## config.mk

```make
export PLATFORM = asap7
export DESIGN_NAME = bin_sensor_scanner
export DESIGN_NICKNAME = d
export VERILOG_FILES = /design/src/rtl/bin_sensor_scanner.sv
export SDC_FILE = /design/constraint.sdc
export NUM_CORES = 1
export LEC_CHECK = 0
export BUFFER_PORTS_ARGS = -buffer_cell BUFx2_ASAP7_75t_R
export CAP_MARGIN = 10
export CORE_ASPECT_RATIO = 1.75
export CORE_MARGIN = 2
export CORE_UTILIZATION = 45
export CORNER = BC
export DETAILED_ROUTE_END_ITERATION = 7
export GPL_TIMING_DRIVEN = 0
export PLACE_DENSITY = 0.68
export SYNTH_ARGS = -nofsm -noshare
export SYNTH_HDL_FRONTEND = slang
export SYNTH_SLANG_ARGS = --single-unit
export TNS_END_PERCENT = 20
```

## constraint.sdc

```tcl
# times in ps, capacitances in fF
create_clock -name Clk -period 290 [get_ports Clk]
set_input_delay 29 -clock Clk [delete_from_list [all_inputs] [get_ports Clk]]
set_output_delay 29 -clock Clk [all_outputs]
set_load 2 [all_outputs]
```

## src/rtl/bin_sensor_scanner.sv

```systemverilog
// Round-robin scanner for three bin level-switch banks on a shared 8-bit bus.
// Each pass settles, samples, then commits AND pattern, average fill, LED bar and full flag.
//   state  | meaning
//   IDLE   | parked; results and SENSOR_sel held
//   SELECT | drive SENSOR_sel, clear accumulator/pattern/counter
//   SETTLE | wait for the selected switch bank to settle
//   SAMPLE | accumulate popcount and AND the raw pattern
//   COMMIT | write this bin's results, advance bin index
module bin_sensor_scanner #(
    parameter int SETTLE_CYCLES = 4,
    parameter int SAMPLES       = 4,
    parameter int FULL_THRESH   = 7
) (
    input  logic       Clk,
    input  logic       Rst,
    input  logic       scan_en,
    input  logic [7:0] SENSOR_raw,
    output logic [1:0] SENSOR_sel,
    output logic [7:0] SENSOR_bin1,
    output logic [7:0] SENSOR_bin2,
    output logic [7:0] SENSOR_bin3,
    output logic [3:0] VALUE_bin1,
    output logic [3:0] VALUE_bin2,
    output logic [3:0] VALUE_bin3,
    output logic [7:0] STATUS_bin1,
    output logic [7:0] STATUS_bin2,
    output logic [7:0] STATUS_bin3,
    output logic [2:0] FULL_flags,
    output logic       update
);

    localparam int          SHIFT       = $clog2(SAMPLES);
    localparam logic [3:0]  SETTLE_LAST = 4'(SETTLE_CYCLES - 1);
    localparam logic [3:0]  SAMPLE_LAST = 4'(SAMPLES - 1);
    localparam logic [3:0]  THRESH      = 4'(FULL_THRESH);

    typedef enum logic [2:0] {
        IDLE   = 3'd0,
        SELECT = 3'd1,
        SETTLE = 3'd2,
        SAMPLE = 3'd3,
        COMMIT = 3'd4
    } state_t;

    state_t           state_q, state_d;
    logic [1:0]       idx_q, idx_d;
    logic [1:0]       sel_q, sel_d;
    logic [3:0]       cnt_q, cnt_d;
    logic [6:0]       acc_q, acc_d;
    logic [7:0]       pat_q, pat_d;
    logic [2:0][7:0]  sensor_q, sensor_d;
    logic [2:0][3:0]  value_q, value_d;
    logic [2:0][7:0]  status_q, status_d;
    logic [2:0]       full_q, full_d;
    logic             update_q, update_d;

    logic [3:0]       pop_c;
    logic [6:0]       avg_c;
    logic [3:0]       value_c;
    logic [7:0]       status_c;
    logic             full_c;

    function automatic logic [3:0] popcount8(input logic [7:0] v);
        logic [3:0] n;
        n = '0;
        for (int i = 0; i < 8; i++) begin
            n = n + {3'b000, v[i]};
        end
        return n;
    endfunction

    // Fill value never exceeds 8, so the 9-bit shift covers the all-ones bar too.
    always_comb begin
        pop_c    = popcount8(SENSOR_raw);
        avg_c    = acc_q >> SHIFT;
        value_c  = avg_c[3:0];
        status_c = 8'((9'd1 << value_c) - 9'd1);
        full_c   = (value_c >= THRESH);
    end

    always_comb begin
        state_d  = state_q;
        idx_d    = idx_q;
        sel_d    = sel_q;
        cnt_d    = cnt_q;
        acc_d    = acc_q;
        pat_d    = pat_q;
        sensor_d = sensor_q;
        value_d  = value_q;
        status_d = status_q;
        full_d   = full_q;
        update_d = 1'b0;

        unique case (state_q)
            IDLE: begin
                if (scan_en) begin
                    state_d = SELECT;
                    sel_d   = idx_q;
                end
            end
            SELECT: begin
                acc_d   = '0;
                pat_d   = 8'hFF;
                cnt_d   = '0;
                state_d = (SETTLE_CYCLES == 0) ? SAMPLE : SETTLE;
            end
            SETTLE: begin
                cnt_d = cnt_q + 4'd1;
                if (cnt_q == SETTLE_LAST) begin
                    cnt_d   = '0;
                    state_d = SAMPLE;
                end
            end
            SAMPLE: begin
                acc_d = acc_q + {3'b000, pop_c};
                pat_d = pat_q & SENSOR_raw;
                cnt_d = cnt_q + 4'd1;
                if (cnt_q == SAMPLE_LAST) begin
                    state_d = COMMIT;
                end
            end
            COMMIT: begin
                case (idx_q)
                    2'd0: begin
                        sensor_d[0] = pat_q;
                        value_d[0]  = value_c;
                        status_d[0] = status_c;
                        full_d[0]   = full_c;
                    end
                    2'd1: begin
                        sensor_d[1] = pat_q;
                        value_d[1]  = value_c;
                        status_d[1] = status_c;
                        full_d[1]   = full_c;
                    end
                    default: begin
                        sensor_d[2] = pat_q;
                        value_d[2]  = value_c;
                        status_d[2] = status_c;
                        full_d[2]   = full_c;
                    end
                endcase
                if (idx_q == 2'd2) begin
                    idx_d    = 2'd0;
                    update_d = 1'b1;
                end else begin
                    idx_d = idx_q + 2'd1;
                end
                if (scan_en) begin
                    state_d = SELECT;
                    sel_d   = idx_d;
                end else begin
                    state_d = IDLE;
                end
            end
            default: state_d = IDLE;
        endcase
    end

    always_ff @(posedge Clk) begin
        if (Rst) begin
            state_q  <= IDLE;
            idx_q    <= '0;
            sel_q    <= '0;
            cnt_q    <= '0;
            acc_q    <= '0;
            pat_q    <= '0;
            sensor_q <= '0;
            value_q  <= '0;
            status_q <= '0;
            full_q   <= '0;
            update_q <= 1'b0;
        end else begin
            state_q  <= state_d;
            idx_q    <= idx_d;
            sel_q    <= sel_d;
            cnt_q    <= cnt_d;
            acc_q    <= acc_d;
            pat_q    <= pat_d;
            sensor_q <= sensor_d;
            value_q  <= value_d;
            status_q <= status_d;
            full_q   <= full_d;
            update_q <= update_d;
        end
    end

    assign SENSOR_sel  = sel_q;
    assign SENSOR_bin1 = sensor_q[0];
    assign SENSOR_bin2 = sensor_q[1];
    assign SENSOR_bin3 = sensor_q[2];
    assign VALUE_bin1  = value_q[0];
    assign VALUE_bin2  = value_q[1];
    assign VALUE_bin3  = value_q[2];
    assign STATUS_bin1 = status_q[0];
    assign STATUS_bin2 = status_q[1];
    assign STATUS_bin3 = status_q[2];
    assign FULL_flags  = full_q;
    assign update      = update_q;

endmodule

```

## asap7_excerpts/config.mk

```make
# Excerpt of asap7/config.mk
# The design's config.mk overrides what is set with ?=.
export DONT_USE_CELLS          = *x1p*_ASAP7* *xp*_ASAP7*
export DONT_USE_CELLS          += SDF* ICG*
export IO_PLACER_H             ?= M4
export IO_PLACER_V             ?= M5
export PLACE_DENSITY ?= 0.60
export MIN_ROUTING_LAYER       ?= M2
export MIN_CLK_ROUTING_LAYER   ?= M4
export MAX_ROUTING_LAYER       ?= M7
```

## asap7_excerpts/tech.lef

```lef
# Excerpt of asap7/lef/asap7_tech_1x_201209.lef
LAYER M1
  TYPE ROUTING ;
  DIRECTION VERTICAL ;
  PITCH 0.036 ;
  WIDTH 0.018 ;
END M1
LAYER M2
  TYPE ROUTING ;
  DIRECTION HORIZONTAL ;
  WIDTH 0.018 ;
  PITCH 0.045 0.036 ;
END M2
LAYER M3
  TYPE ROUTING ;
  DIRECTION VERTICAL ;
  PITCH 0.036 ;
  WIDTH 0.018 ;
END M3
LAYER M4
  TYPE ROUTING ;
  DIRECTION HORIZONTAL ;
  PITCH 0.048 ;
  WIDTH 0.024 ;
END M4
LAYER M5
  TYPE ROUTING ;
  DIRECTION VERTICAL ;
  PITCH 0.048 ;
  WIDTH 0.024 ;
END M5
LAYER M6
  TYPE ROUTING ;
  DIRECTION HORIZONTAL ;
  PITCH 0.064 ;
  WIDTH 0.032 ;
END M6
LAYER M7
  TYPE ROUTING ;
  DIRECTION VERTICAL ;
  PITCH 0.064 ;
  WIDTH 0.032 ;
  TYPE ROUTING ;
  DIRECTION VERTICAL ;
END M7
# Excerpt of asap7/lef/asap7sc7p5t_28_R_1x_220121a.lef
SITE asap7sc7p5t
  CLASS CORE ;
  SIZE 0.054 BY 0.270 ;
END asap7sc7p5t
```

## asap7_excerpts/setRC.tcl

```tcl
# Excerpt of asap7/setRC.tcl
# kohm/um and fF/um, for estimates until the routed wires are extracted.
set_layer_rc -layer M2 -resistance 4.62311E-02 -capacitance 1.84542E-01
set_layer_rc -layer M3 -resistance 3.63251E-02 -capacitance 1.53955E-01
set_layer_rc -layer M4 -resistance 2.03083E-02 -capacitance 1.89434E-01
set_layer_rc -layer M5 -resistance 1.93005E-02 -capacitance 1.71593E-01
set_layer_rc -layer M6 -resistance 1.18619E-02 -capacitance 1.76146E-01
set_layer_rc -layer M7 -resistance 1.25311E-02 -capacitance 1.47030E-01
set_wire_rc -signal -resistance 3.23151E-02 -capacitance 1.73323E-01
set_wire_rc -clock -resistance 5.13971E-02 -capacitance 1.44549E-01
```

## asap7_excerpts/cells.lib

```liberty
/* Parts of the Liberty data used for synthesis and timing (excerpt, values as in the source).
   Cells: for some kinds of gate, the type with the most total area after synthesis (run 1). It also
   covers part of the worst setup path after synthesis (run 1). Some of that path's arcs have their
   delay table, in full. Further tables are examples, with their first few index points only. All
   files have the units and conditions of the first. Other cells, attributes and tables are omitted.
   */
/* asap7/lib/NLDM/asap7sc7p5t_INVBUF_RVT_FF_nldm_220122.lib.gz */
library (asap7sc7p5t_INVBUF_RVT_FF_nldm_211120) {
  delay_model : table_lookup;
  capacitive_load_unit (1,ff);
  leakage_power_unit : "1pW";
  time_unit : "1ps";
  voltage_unit : "1V";
  nom_temperature : 0;
  nom_voltage : 0.77;
  operating_conditions (PVT_0P77V_0C) {
    process : 1;
    temperature : 0;
    voltage : 0.77;
  }
  lu_table_template (delay_template_7x7_x1) {
    variable_1 : input_net_transition;
    variable_2 : total_output_net_capacitance;
  }
  cell (BUFx2_ASAP7_75t_R) {
    area : 0.0729;
    leakage_power () {
      value : 86.9786;
    }
    pin (Y) {
      direction : output;
      function : "A";
    }
    pin (A) {
      direction : input;
      capacitance : 0.577042;
      rise_capacitance : 0.577042;
      fall_capacitance : 0.576706;
    }
  }
  cell (INVx1_ASAP7_75t_R) {
    area : 0.04374;
    leakage_power () {
      value : 32.6162;
    }
    pin (Y) {
      direction : output;
      function : "!A";
      timing () {
        related_pin : "A";
        timing_sense : negative_unate;
        timing_type : combinational;
        cell_fall (delay_template_7x7_x1) {
          index_1 ("5, 10, 20, 40, 80, 160, 320");
          index_2 ("0.72, 1.44, 2.88, 5.76, 11.52, 23.04, 46.08");
          values ( \
            "4.69356, 6.37879, 9.72935, 16.3992, 29.7051, 56.2699, 109.458", \
            "5.91043, 7.93671, 11.3697, 17.9746, 31.2557, 57.8164, 110.967", \
            "7.4414, 10.1602, 14.3589, 21.2492, 34.4354, 61.0358, 114.182", \
            "9.35102, 13.0167, 18.6943, 27.2499, 40.9069, 67.4718, 120.526", \
            "11.6061, 16.525, 24.021, 35.6269, 53.035, 80.1167, 133.667", \
            "14.0438, 20.6049, 30.6629, 45.8437, 69.4384, 104.651, 159.314", \
            "15.9662, 24.7547, 38.2493, 58.9832, 90.5531, 137.12, 207.424" \
          );
        }
      }
    }
    pin (A) {
      direction : input;
      capacitance : 0.683716;
      rise_capacitance : 0.683678;
      fall_capacitance : 0.683716;
    }
  }
}
/* asap7/lib/NLDM/asap7sc7p5t_OA_RVT_FF_nldm_211120.lib.gz */
library (asap7sc7p5t_OA_RVT_FF_nldm_211120) {
  cell (OA211x2_ASAP7_75t_R) {
    area : 0.11664;
    leakage_power () {
      value : 109.87;
    }
    pin (Y) {
      direction : output;
      function : "(A1 * B * C) + (A2 * B * C)";
    }
    pin (A1) {
      direction : input;
      capacitance : 0.541166;
      rise_capacitance : 0.536639;
      fall_capacitance : 0.541166;
    }
    pin (A2) {
      direction : input;
      capacitance : 0.570419;
      rise_capacitance : 0.570067;
      fall_capacitance : 0.570419;
    }
    pin (B) {
      direction : input;
      capacitance : 0.437017;
      rise_capacitance : 0.437017;
      fall_capacitance : 0.430291;
    }
    pin (C) {
      direction : input;
      capacitance : 0.447261;
      rise_capacitance : 0.447261;
      fall_capacitance : 0.439142;
    }
  }
}
/* asap7/lib/NLDM/asap7sc7p5t_SIMPLE_RVT_FF_nldm_211120.lib.gz */
library (asap7sc7p5t_SIMPLE_RVT_FF_nldm_250407) {
  lu_table_template (delay_template_7x7) {
    variable_1 : input_net_transition;
    variable_2 : total_output_net_capacitance;
  }
  cell (AND3x1_ASAP7_75t_R) {
    area : 0.08748;
    pin (Y) {
      direction : output;
      function : "(A * B * C)";
      timing () {
        related_pin : "C";
        timing_sense : positive_unate;
        timing_type : combinational;
        cell_rise (delay_template_7x7) {
          index_1 ("5, 10, 20, 40, 80, 160, 320");
          index_2 ("0.72, 1.44, 2.88, 5.76, 11.52, 23.04, 46.08");
          values ( \
            "17.1344, 19.7394, 24.1915, 32.1907, 47.435, 77.6336, 137.918", \
            "17.804, 20.4043, 24.8589, 32.8505, 48.1122, 78.3154, 138.603", \
            "19.0026, 21.6116, 26.0782, 34.0846, 49.3432, 79.5548, 139.834", \
            "20.7297, 23.4116, 27.9541, 36.0842, 51.4143, 81.6178, 141.896", \
            "23.4045, 26.1564, 30.7353, 38.9204, 54.353, 84.6764, 144.965", \
            "27.0181, 29.9648, 34.7576, 43.1155, 58.604, 88.9535, 149.403", \
            "31.4445, 34.7351, 39.9432, 48.6956, 64.5387, 95.1238, 155.654" \
          );
        }
      }
    }
    pin (A) {
      direction : input;
      capacitance : 0.653322;
      rise_capacitance : 0.652422;
      fall_capacitance : 0.653322;
    }
    pin (B) {
      direction : input;
      capacitance : 0.612447;
      rise_capacitance : 0.612447;
      fall_capacitance : 0.601276;
    }
    pin (C) {
      direction : input;
      capacitance : 0.645417;
      rise_capacitance : 0.645417;
      fall_capacitance : 0.633478;
    }
  }
  cell (FAx1_ASAP7_75t_R) {
    area : 0.20412;
    pin (CON) {
      direction : output;
      function : "(!A * !B) + (!A * !CI) + (!B * !CI)";
    }
    pin (SN) {
      direction : output;
      function : "(A * B * !CI) + (A * !B * CI) + (!A * B * CI) + (!A * !B * !CI)";
      timing () {
        related_pin : "B";
        timing_sense : non_unate;
        timing_type : combinational;
        cell_fall (delay_template_7x7) {
          index_1 ("5, 10, 20, 40, 80, 160, 320");
          index_2 ("0.72, 1.44, 2.88, 5.76, 11.52, 23.04, 46.08");
          values ( \
            "26.0642, 35.2077, 53.072, 88.2657, 158.28, 298.339, 577.99", \
            "27.3898, 36.5802, 54.5155, 89.7752, 159.843, 299.853, 579.414", \
            "30.2927, 39.5261, 57.5141, 92.8292, 163.034, 303.031, 582.783", \
            "35.8554, 45.5019, 63.7409, 99.1487, 169.394, 309.532, 589.118", \
            "43.9678, 55.1111, 75.2914, 111.829, 182.271, 322.397, 602.209", \
            "55.5913, 68.6726, 92.3052, 133.974, 207.855, 348.594, 628.31", \
            "72.643, 88.2233, 116.248, 165.319, 250.596, 399.648, 681" \
          );
        }
      }
    }
    pin (A) {
      direction : input;
      capacitance : 2.04328;
      rise_capacitance : 2.04328;
      fall_capacitance : 2.0414;
    }
    pin (B) {
      direction : input;
      capacitance : 2.24198;
      rise_capacitance : 2.23871;
      fall_capacitance : 2.24198;
    }
    pin (CI) {
      direction : input;
      capacitance : 1.65129;
      rise_capacitance : 1.64904;
      fall_capacitance : 1.65129;
    }
  }
  cell (NAND2x1_ASAP7_75t_R) {
    area : 0.08748;
    cell_leakage_power : 73.0228;
    leakage_power () {
      value : 73.0228;
    }
    pin (Y) {
      direction : output;
      function : "(!A) + (!B)";
    }
    pin (A) {
      direction : input;
      capacitance : 1.07898;
      rise_capacitance : 1.07898;
      fall_capacitance : 1.04531;
    }
    pin (B) {
      direction : input;
      capacitance : 1.08055;
      rise_capacitance : 1.07894;
      fall_capacitance : 1.08055;
    }
  }
}
/* asap7/lib/NLDM/asap7sc7p5t_SEQ_RVT_FF_nldm_220123.lib */
library (asap7sc7p5t_SEQ_RVT_FF_nldm_220123) {
  power_lut_template (passive_power_template_7x1) {
    variable_1 : input_transition_time;
  }
  cell (DFFHQNx1_ASAP7_75t_R) {
    area : 0.2916;
    leakage_power () {
      value : 150.698;
    }
    pin (QN) {
      direction : output;
      function : "IQN";
    }
    pin (CLK) {
      direction : input;
      capacitance : 0.52201;
      rise_capacitance : 0.517449;
      fall_capacitance : 0.52201;
      internal_power () {
        when : "(!D * !QN)";
        fall_power (passive_power_template_7x1) {
          index_1 ("5, 10");
          values ( \
            "0.729938, 0.724046" \
          );
        }
      }
    }
    pin (D) {
      direction : input;
      capacitance : 0.62135;
      rise_capacitance : 0.62135;
      fall_capacitance : 0.619256;
    }
    ff (IQN,IQNN) {
      clocked_on : "CLK";
      next_state : "!D";
    }
  }
}
```

Cells and area after synthesis (run 1), for the excerpt's cell types --
Cells by type:
- DFFHQNx1 | number 83, area of all instances 24.203 um^2
- OA211x2 | number 56, area of all instances 6.532 um^2
- NAND2x1 | number 47, area of all instances 4.112 um^2
- INVx1 | number 89, area of all instances 3.893 um^2
- BUFx2 | number 24, area of all instances 1.750 um^2
- FAx1 | number 6, area of all instances 1.225 um^2
- AND3x1 | number 11, area of all instances 0.962 um^2
- other types (22) | number 113, area of all instances 12.349 um^2
- total | number 429, area of all instances 55.025 um^2

Cell delays on the worst setup path before layout (run 1) --
Ideal clock, no wire load.
Start of the path: kind input -> register, input arrival 29.0 ps
Arcs:
- INVx1 | arc A -> Y, edge in and out fall -> rise, input slew 0.0 ps, fanout 2, load capacitance 2.86 fF, arc delay 9.2 ps
- FAx1 | arc B -> SN, edge in and out rise -> fall, input slew 18.0 ps, fanout 1, load capacitance 1.65 fF, arc delay 41.6 ps
- FAx1 | arc CI -> CON, edge in and out fall -> rise, input slew 31.9 ps, fanout 2, load capacitance 2.25 fF, arc delay 29.8 ps
- FAx1 | arc CON -> SN, edge in and out rise -> fall, input slew 44.4 ps, fanout 1, load capacitance 0.68 fF, arc delay 14.0 ps
- INVx1 | arc A -> Y, edge in and out fall -> rise, input slew 25.2 ps, fanout 1, load capacitance 1.65 fF, arc delay 13.3 ps
- FAx1 | arc CI -> CON, edge in and out rise -> fall, input slew 16.3 ps, fanout 2, load capacitance 1.34 fF, arc delay 17.0 ps
- FAx1 | arc CON -> SN, edge in and out fall -> rise, input slew 24.0 ps, fanout 1, load capacitance 0.68 fF, arc delay 13.4 ps
- INVx1 | arc A -> Y, edge in and out rise -> fall, input slew 24.9 ps, fanout 1, load capacitance 1.65 fF, arc delay 11.5 ps
- FAx1 | arc CI -> CON, edge in and out fall -> rise, input slew 14.0 ps, fanout 2, load capacitance 1.92 fF, arc delay 22.6 ps
- INVx1 | arc A -> Y, edge in and out rise -> fall, input slew 37.7 ps, fanout 1, load capacitance 2.04 fF, arc delay 15.0 ps
- FAx1 | arc A -> CON, edge in and out fall -> rise, input slew 18.5 ps, fanout 2, load capacitance 1.52 fF, arc delay 21.7 ps
- OR3x1 | arc B -> Y, edge in and out rise -> rise, input slew 40.4 ps, fanout 1, load capacitance 0.65 fF, arc delay 16.7 ps
- AND3x1 | arc C -> Y, edge in and out rise -> rise, input slew 7.2 ps, fanout 2, load capacitance 1.71 fF, arc delay 20.9 ps
- OR3x1 | arc C -> Y, edge in and out rise -> rise, input slew 14.9 ps, fanout 1, load capacitance 0.61 fF, arc delay 13.2 ps
- AND4x1 | arc C -> Y, edge in and out rise -> rise, input slew 6.9 ps, fanout 1, load capacitance 0.62 fF, arc delay 21.1 ps
At the end point: data arrival time 310.0 ps, data required time 274.6 ps, slack -35.4 ps

==> insert_results.sql, run 1 <==
INSERT INTO impl_metrics (metric_group, metric, value, unit) VALUES
('global_route', 'grt_first_pass_wirelength', '1890', 'um'),
('hold_path', 'type_of_the_worst_min_delay_path', 'input pin to flip-flop', ''),
('clock_network', 'clock-root-buffer', 'BUFx4', ''),
('power_and_ir_drop', 'vdd_ir_drop_max', '0.00468', 'V'),
('floorplanning', 'placeableCoreArea', '118', 'um2'),
('place', 'dp_worst_setup_slack', '-73.0', 'ps'),
('global_route', 'grt.overflow.total', '0', ''),
('place', 'detailed_place_hpwl', '949', 'um'),
('power_and_ir_drop', 'part_of_the_power_in_registers', '46.0', '%'),
('critical_path', 'end_kind', 'flip-flop', ''),
('route', 'dr_total_vias', '3847', ''),
('critical_path', 'timing.rr.end', 'acc_q[4]', ''),
('clock_network', 'clkTransAtPathRegs', '19', 'ps'),
('floorplanning', 'initial_core_util', '46.5', '%'),
('clock_network', 'number_of_cts_inserted_buffers', '9', ''),
('sta', 'worst_pin_slew', '68.6', 'ps'),
('floorplanning', 'ios', '77', ''),
('finish', 'num-nets-final', '542', ''),
('sta', 'final-hold-violation-count', '0', ''),
('sta', 'setup_viol', '2', ''),
('sta', 'min_period', '297', 'ps'),
('synthesis', 'netlist_top_cells_area', 'DFFHQNx1, OA211x2, NAND2x1, INVx1, BUFx2', ''),
('floorplanning', 'chipHeight', '18.6', 'um'),
('floorplanning', 'rows', '53', ''),
('clock_network', 'cts.path.max_buffers', '2', ''),
('place', 'placed_cell_area', '63.6', 'um2'),
('run_status', 'failing_checks', 'negative setup slack', ''),
('sta', 'final-max-slew-violation-count', '0', ''),
('global_route', 'grtUsagem4', '1.67', '%'),
('global_route', 'grt_most_used_layer', 'M3', ''),
('finish', 'final_cell_mix', 'BUFx2, INVx1, DFFHQNx1', ''),
('finish', 'area_of_combinational_cells_with_multiple_inputs', '24.2', 'um2'),
('synthesis', 'avgSynthCellArea', '0.128', 'um2'),
('synthesis', 'post_synth_inst_count', '429', ''),
('global_route', 'grt_util_m2', '12.5', '%'),
('route', 'post_route_ant_nets', '0', ''),
('clock_network', 'h-tree-depth', '3', ''),
('finish', 'drive_gt1_share', '42.6', '%'),
('critical_path', 'worst_setup_path_startpoint', 'SENSOR_raw[0]', ''),
('critical_path', 'path_max_fanout', '2', ''),
('synthesis', 'synth_top_area_cell', 'DFFHQNx1', ''),
('global_route', 'grt_max_degree', '15', ''),
('power_and_ir_drop', 'switchingPower', '0.255', 'mW'),
('sta', 'clock.fmax', '3.36', 'GHz'),
('hold_path', 'whs_endpoint', 'pat_q[1]', ''),
('power_and_ir_drop', 'power_report.internal_total', '0.750', 'mW'),
('clock_network', 'clock_tree_from_tritoncts', 'done', ''),
('synthesis', 'yosys_most_used_dff', 'DFFHQNx1', ''),
('power_and_ir_drop', 'netSwitchingFraction', '25.3', '%'),
('synthesis', 'postSynth.asyncResetShare', '0', '%'),
('floorplanning', 'dieWidth', '12.4', 'um'),
('clock_network', 'clock_sinks', '83', ''),
('synthesis', 'postSynthRegisterBits', '83', ''),
('critical_path', 'timing_worst_setup_path_type', 'input pin to flip-flop', ''),
('route', 'detail_route.first_pass.iterations', '2', ''),
('sta', 'slew_headroom', '78.6', '%'),
('power_and_ir_drop', 'pwr-share-comb', '15.0', '%'),
('run_status', 'status', 'finished, violations left', ''),
('route', 'detail_route.drc_violations', '0', ''),
('global_route', 'grt.m3_usage', '14.5', '%'),
('critical_path', 'setup.reg_to_reg.worst_slack', '-5', 'ps'),
('sta', 'worst_clock_skew', '3.17', 'ps'),
('hold_path', 'min_from', 'SENSOR_raw[1]', ''),
('synthesis', 'synth-seq-area-share', '44.0', '%'),
('sta', 'post-route-worst-setup-slack', '-7.27', 'ps'),
('critical_path', 'cp-start-kind', 'input pin', ''),
('synthesis', 'synth-warning-count', '1', ''),
('place', 'globalplace.congestion', '0.563', ''),
('critical_path', 'critPathRequiredTime', '329', 'ps'),
('critical_path', 'cp_data_arrival_time', '336', 'ps'),
('route', 'drt-initial-drc-count', '82', '');
-- cell families (layout without fill, tap and decap cells) --
group / count (synthesis) / after routing / synth area share [%]
buffers and inverters: 122 / 223 / 12.0
AO/OA/AOI/OAI: 100 / 100 / 21.6
adder cells (fa/ha/maj): 7 / 7 / 2.46
flip-flops: 83 / 83 / 44.0
AND/OR/NAND/NOR: 111 / 111 / 18.2
XOR/XNOR: 6 / 6 / 1.75
-- repair_timing --
action                                 in CTS  in global routing
resized for setup                          13                  9
hold buffers                                6                  0
setup endpoints to repair                   3                  4
pin swaps                                   7                 10
endpoints found under the hold margin       7                  0
setup buffers                               1                  3
-- through the flow --
stage | std cells | utilization [%] | hold WS [ps] | TNS (ps)
after global placement | 610 | 53.8 | 40.5 | -283
after detailed placement | 610 | 53.8 | 40.3 | -282
after CTS | 633 | 56.7 | 1.67 | -22.1
final | 636 | 57.2 | 3.00 | -11.1
after floorplan | 429 | - | 33.3 | -90.8
after global routing | 636 | 57.2 | 0.593 | -43.9
-- layout make-up --
type | count | area share [%]
Multi-Input combinational cell | 224 | 35.8
Clock inverter | 2 | 0.259
Sequential cell | 83 | 35.8
Inverter | 90 | 6.08
Timing Repair Buffer | 85 | 9.92
Tap cell | 106 | 4.57
Clock buffer | 14 | 3.64
Buffer | 32 | 3.92
-- sequential cells by signal (all words and copies together), names as in the netlist --
register	flops
FULL_flags	2
SENSOR_bin1	8
SENSOR_bin2	8
SENSOR_bin3	8
SENSOR_sel	2
STATUS_bin1	7
STATUS_bin2	6
STATUS_bin3	6
VALUE_bin1	4
VALUE_bin2	4
VALUE_bin3	4
acc_q	6
cnt_q	4
idx_q	2
pat_q	8
state_q	3
update	1
-- worst max path at each step --
stage | end | slack [ps] | depth (start not counted)
after floorplan | acc_q[4] | -35 | 13
after global placement | acc_q[4] | -72 | 14
after detailed placement | acc_q[4] | -73 | 14
after CTS | acc_q[4] | -13 | 12
after global routing | acc_q[4] | -19 | 14
final | acc_q[4] | -7 | 14
-- power by group through the flow --
| stage | combinational, mW | clock (mW) | sequential, mW |
|---|---|---|---|
| detailed placement | 0.140 | 0 | 0.480 |
| global route | 0.157 | 0.407 | 0.463 |
| floorplan | 0.118 | 0 | 0.479 |
| global placement | 0.139 | 0 | 0.480 |
| finish | 0.151 | 0.392 | 0.462 |
| CTS | 0.146 | 0.396 | 0.463 |
-- worst max-delay path, stage by stage --
cell and delay (ps):
BUFx12f 10, INVx5 5, FAx1 47, FAx1 50, INVx1 14, FAx1 32
INVx1 12, FAx1 21, INVx1 15, FAx1 23, OR3x1 17, AND3x1 22
OR3x1 14, AND4x1 21
-- synth_stat cells (2+ instances only) --
library cell,instances
AND2x2,3
NAND2x1,47
AND3x1,11
AOI211x1,9
AO21x1,6
XNOR2x2,2
BUFx3,4
OR2x2,12
AND4x1,5
OA21x2,8
INVx1,89
BUFx2,24
OR4x1,3
OR3x1,19
DFFHQNx1,83
AOI21x1,11
BUFx6f,3
XOR2x2,4
FAx1,6
OA211x2,56
OAI21x1,10
NOR2x1,7
-- layer usage --
metal / routed length [um] / vias up
M6: 0 / 0
M5: 52 / 0
M7: 0 / -
M3: 654 / 175
M1: - / 1564
M2: 420 / 2053
M4: 71 / 55
Power figures use the tool's default switching activity.
==> inputs of run 2 (changes only) <==
--- a/config.mk
+++ b/config.mk
@@ -9,11 +9,11 @@
 export CAP_MARGIN = 10
 export CORE_ASPECT_RATIO = 1.75
 export CORE_MARGIN = 2
-export CORE_UTILIZATION = 45
+export CORE_UTILIZATION = 51
 export CORNER = BC
 export DETAILED_ROUTE_END_ITERATION = 7
 export GPL_TIMING_DRIVEN = 0
-export PLACE_DENSITY = 0.68
+export PLACE_DENSITY = 0.76
 export SYNTH_ARGS = -nofsm -noshare
 export SYNTH_HDL_FRONTEND = slang
 export SYNTH_SLANG_ARGS = --single-unit
==> run 2 against run 1 <==
The run still ends with negative setup slack unresolved. Sequential share of layout area rose by 0.69 points. Utilization rose by 6.0 points. Power fell by 11%. Combinational power barely moved. Fmax rose by 0.38%. Critical endpoint unchanged. Largest power group unchanged.
==> insert_results.sql, run 2 (synthesis results as in run 1) <==
INSERT INTO impl_metrics (metric_group, metric, value, unit) VALUES
('critical_path', 'critPathRequiredTime', '329', 'ps'),
('sta', 'rsz0062_at_grt', 'true', ''),
('power_and_ir_drop', 'cellLeakagePower', '44.0', 'nW'),
('clock_network', 'h-tree-depth', '3', ''),
('clock_network', 'worstSkewPairLatency', '48', 'ps'),
('sta', 'setup_viol', '2', ''),
('floorplanning', 'die_area', '210', 'um2'),
('clock_network', 'clock_sinks', '83', ''),
('critical_path', 'timing.rr.end', 'acc_q[4]', ''),
('job', 'drv_cap', '0', ''),
('power_and_ir_drop', 'vdd_ir_drop_max', '0.00344', 'V'),
('critical_path', 'cp-start-kind', 'input pin', ''),
('route', 'drt-initial-drc-count', '80', ''),
('finish', 'drive_gt1_share', '42.7', '%'),
('hold_path', 'worstHoldPathCells', '4', ''),
('route', 'detail_route.first_pass.iterations', '4', ''),
('finish', 'area_of_combinational_cells_with_multiple_inputs', '24.2', 'um2'),
('critical_path', 'r2r_depth', '12', ''),
('finish', 'n_antenna_cell', '0', ''),
('critical_path', 'worst-path-stages', '14', ''),
('clock_network', 'clkTransAtPathRegs', '20', 'ps'),
('clock_network', 'number_of_cts_inserted_buffers', '9', ''),
('critical_path', 'worstReg2RegStart', 'acc_q[0]', ''),
('finish', 'final_cell_mix', 'BUFx2, INVx1, DFFHQNx1', ''),
('power_and_ir_drop', 'cellPowerDensity', '13400', 'mW/mm2'),
('floorplanning', 'dieWidth', '11.9', 'um'),
('place', 'globalplace.congestion', '0.562', ''),
('clock_network', 'cts.path.max_buffers', '2', ''),
('critical_path', 'timing.critical_path.slowest_cell_delay', '51', 'ps'),
('finish', 'syn_to_final_growth', '20.6', '%'),
('finish', 'sequential_cell_area', '24.2', 'um2'),
('critical_path', 'cp_data_arrival_time', '335', 'ps'),
('hold_path', 'type_of_the_worst_min_delay_path', 'input pin to flip-flop', ''),
('sta', 'worst_clock_skew', '2.62', 'ps'),
('route', 'drt-vias-per-instance', '6.12', ''),
('floorplanning', 'placeableCoreArea', '105', 'um2'),
('global_route', 'grt_first_pass_wirelength', '1800', 'um'),
('critical_path', 'crit_chain', 'BUFx6f -> INVx3 -> FAx1 -> FAx1 -> INVx1 -> FAx1 -> INVx1 -> FAx1 -> INVx1 -> FAx1 -> OR3x1 -> AND3x1 -> OR3x1 -> AND4x1', ''),
('critical_path', 'cp.buffers_inverters', '5', ''),
('floorplanning', 'initial_core_util', '52.4', '%'),
('critical_path', 'critical_path.most_common_cell', 'FAx1', ''),
('sta', 'final.period_utilization', '102', '%'),
('place', 'numPortBuffers', '75', ''),
('floorplanning', 'ios', '77', ''),
('floorplanning', 'chipHeight', '17.7', 'um'),
('run_status', 'failing_checks', 'negative setup slack', ''),
('clock_network', 'clock-root-buffer', 'BUFx4', ''),
('route', 'drt-total-wl', '1180', 'um'),
('hold_path', 'min_from', 'SENSOR_raw[0]', ''),
('critical_path', 'timing_worst_setup_path_type', 'input pin to flip-flop', ''),
('sta', 'worst_pin_slew', '68.0', 'ps'),
('critical_path', 'path_max_fanout', '2', ''),
('finish', 'fin_cells', '631', ''),
('floorplanning', 'rows', '50', ''),
('finish', 'mostFrequentLayoutCell', 'BUFx2', ''),
('place', 'place_inst', '604', ''),
('route', 'post_route_ant_nets', '0', ''),
('place', 'placed_cell_area', '63.4', 'um2'),
('route', 'detail_route.drc_violations', '0', ''),
('clock_network', 'clock_tree_from_tritoncts', 'done', ''),
('route', 'wl_per_cell', '1.86', 'um'),
('sta', 'final-hold-violation-count', '0', ''),
('global_route', 'grt.overflow.total', '0', ''),
('critical_path', 'end_kind', 'flip-flop', ''),
('hold_path', 'whs_endpoint', 'pat_q[0]', ''),
('sta', 'min_period', '296', 'ps'),
('place', 'detailed_place_hpwl', '934', 'um'),
('critical_path', 'critPathTopFamily', 'adder cells', ''),
('finish', 'utilization', '63.2', '%'),
('route', 'dr_total_vias', '3860', ''),
('critical_path', 'crit_path_top_delay_cell', 'FAx1', ''),
('run_status', 'status', 'finished, violations left', ''),
('finish', 'finish.instance_area', '66.3', 'um2'),
('finish', 'num-nets-final', '543', ''),
('finish', 'total_of_fill_cells_in_the_finished_design', '551', ''),
('sta', 'final-max-slew-violation-count', '0', ''),
('sta', 'clock.fmax', '3.38', 'GHz'),
('sta', 'slew_headroom', '78.8', '%'),
('global_route', 'number_of_global_route_vias_before_repair', '3648', ''),
('critical_path', 'setup.reg_to_reg.worst_slack', '-4', 'ps'),
('global_route', 'groute.usage.overall', '6.71', '%'),
('sta', 'finalHoldWorstSlack', '2.20', 'ps'),
('global_route', 'grt_max_degree', '16', ''),
('sta', 'post-route-worst-setup-slack', '-6.14', 'ps');
[run 2: changes by cell type in the layout (fill, tap and decap cells not counted)]
cell     change
INVx6        +2
INVx3        +2
BUFx12       +1
BUFx2        +1
INVx5        -1
BUFx6f       +2
BUFx24       -3
BUFx12f      -2
INVx4        +1
BUFx4f       -2
[run 2: worst min-delay path, cell delays in order]
cell and delay, ps:
BUFx6f 10, INVx4 5, AO21x1 13, AOI21x1 7
[run 2: worst max path at each step]
stage                  start  slack [ps]  endpoint
2_1_floorplan  SENSOR_raw[1]         -35  acc_q[4]
3_3_place_gp   SENSOR_raw[1]         -70  acc_q[4]
3_5_place_dp   SENSOR_raw[1]         -72  acc_q[4]
4_1_cts             acc_q[0]         -13  acc_q[4]
5_1_grt             acc_q[0]         -15  acc_q[4]
6_report       SENSOR_raw[1]          -6  acc_q[4]
[run 2: cell type report]
type | instances | share of cell area [%]
Clock inverter | 6 | 0.879
Clock buffer | 10 | 1.74
Sequential cell | 83 | 36.5
Tap cell | 100 | 4.40
Multi-Input combinational cell | 224 | 36.5
Inverter | 90 | 6.13
Buffer | 32 | 4.00
Timing Repair Buffer | 86 | 9.87
[run 2: what timing repair did]
action                                  4_1_cts  5_1_grt
hold buffers                                  6        1
resized for setup                             9        8
setup buffers                                 1        3
endpoints found under the setup margin        3        3
endpoints found under the hold margin         7        1
pin swaps                                     7       11
[run 2: per-stage QoR]
step	setup TNS (ps)	power, mW	worst slack (ps)
2_1_floorplan	-90.8	0.597	-35.4
3_3_place_gp	-274	0.618	-70.4
3_5_place_dp	-282	0.620	-72.1
4_1_cts	-24.9	0.890	-12.9
5_1_grt	-28.6	0.913	-14.7
6_report	-8.89	0.892	-6.14
[run 2: power by group]
part	switching (mW)	total [mW]	internal, mW
logic	0.0855	0.150	0.0641
registers	0.00912	0.462	0.453
clock network	0.167	0.281	0.113
[run 2: routing by layer]
metal  wire (um)  global-route usage, %
M2           400                   12.3
M3           645                   15.3
M4            79                   2.03
M5            49                   2.47
M6             0                      0
M7             0                      0
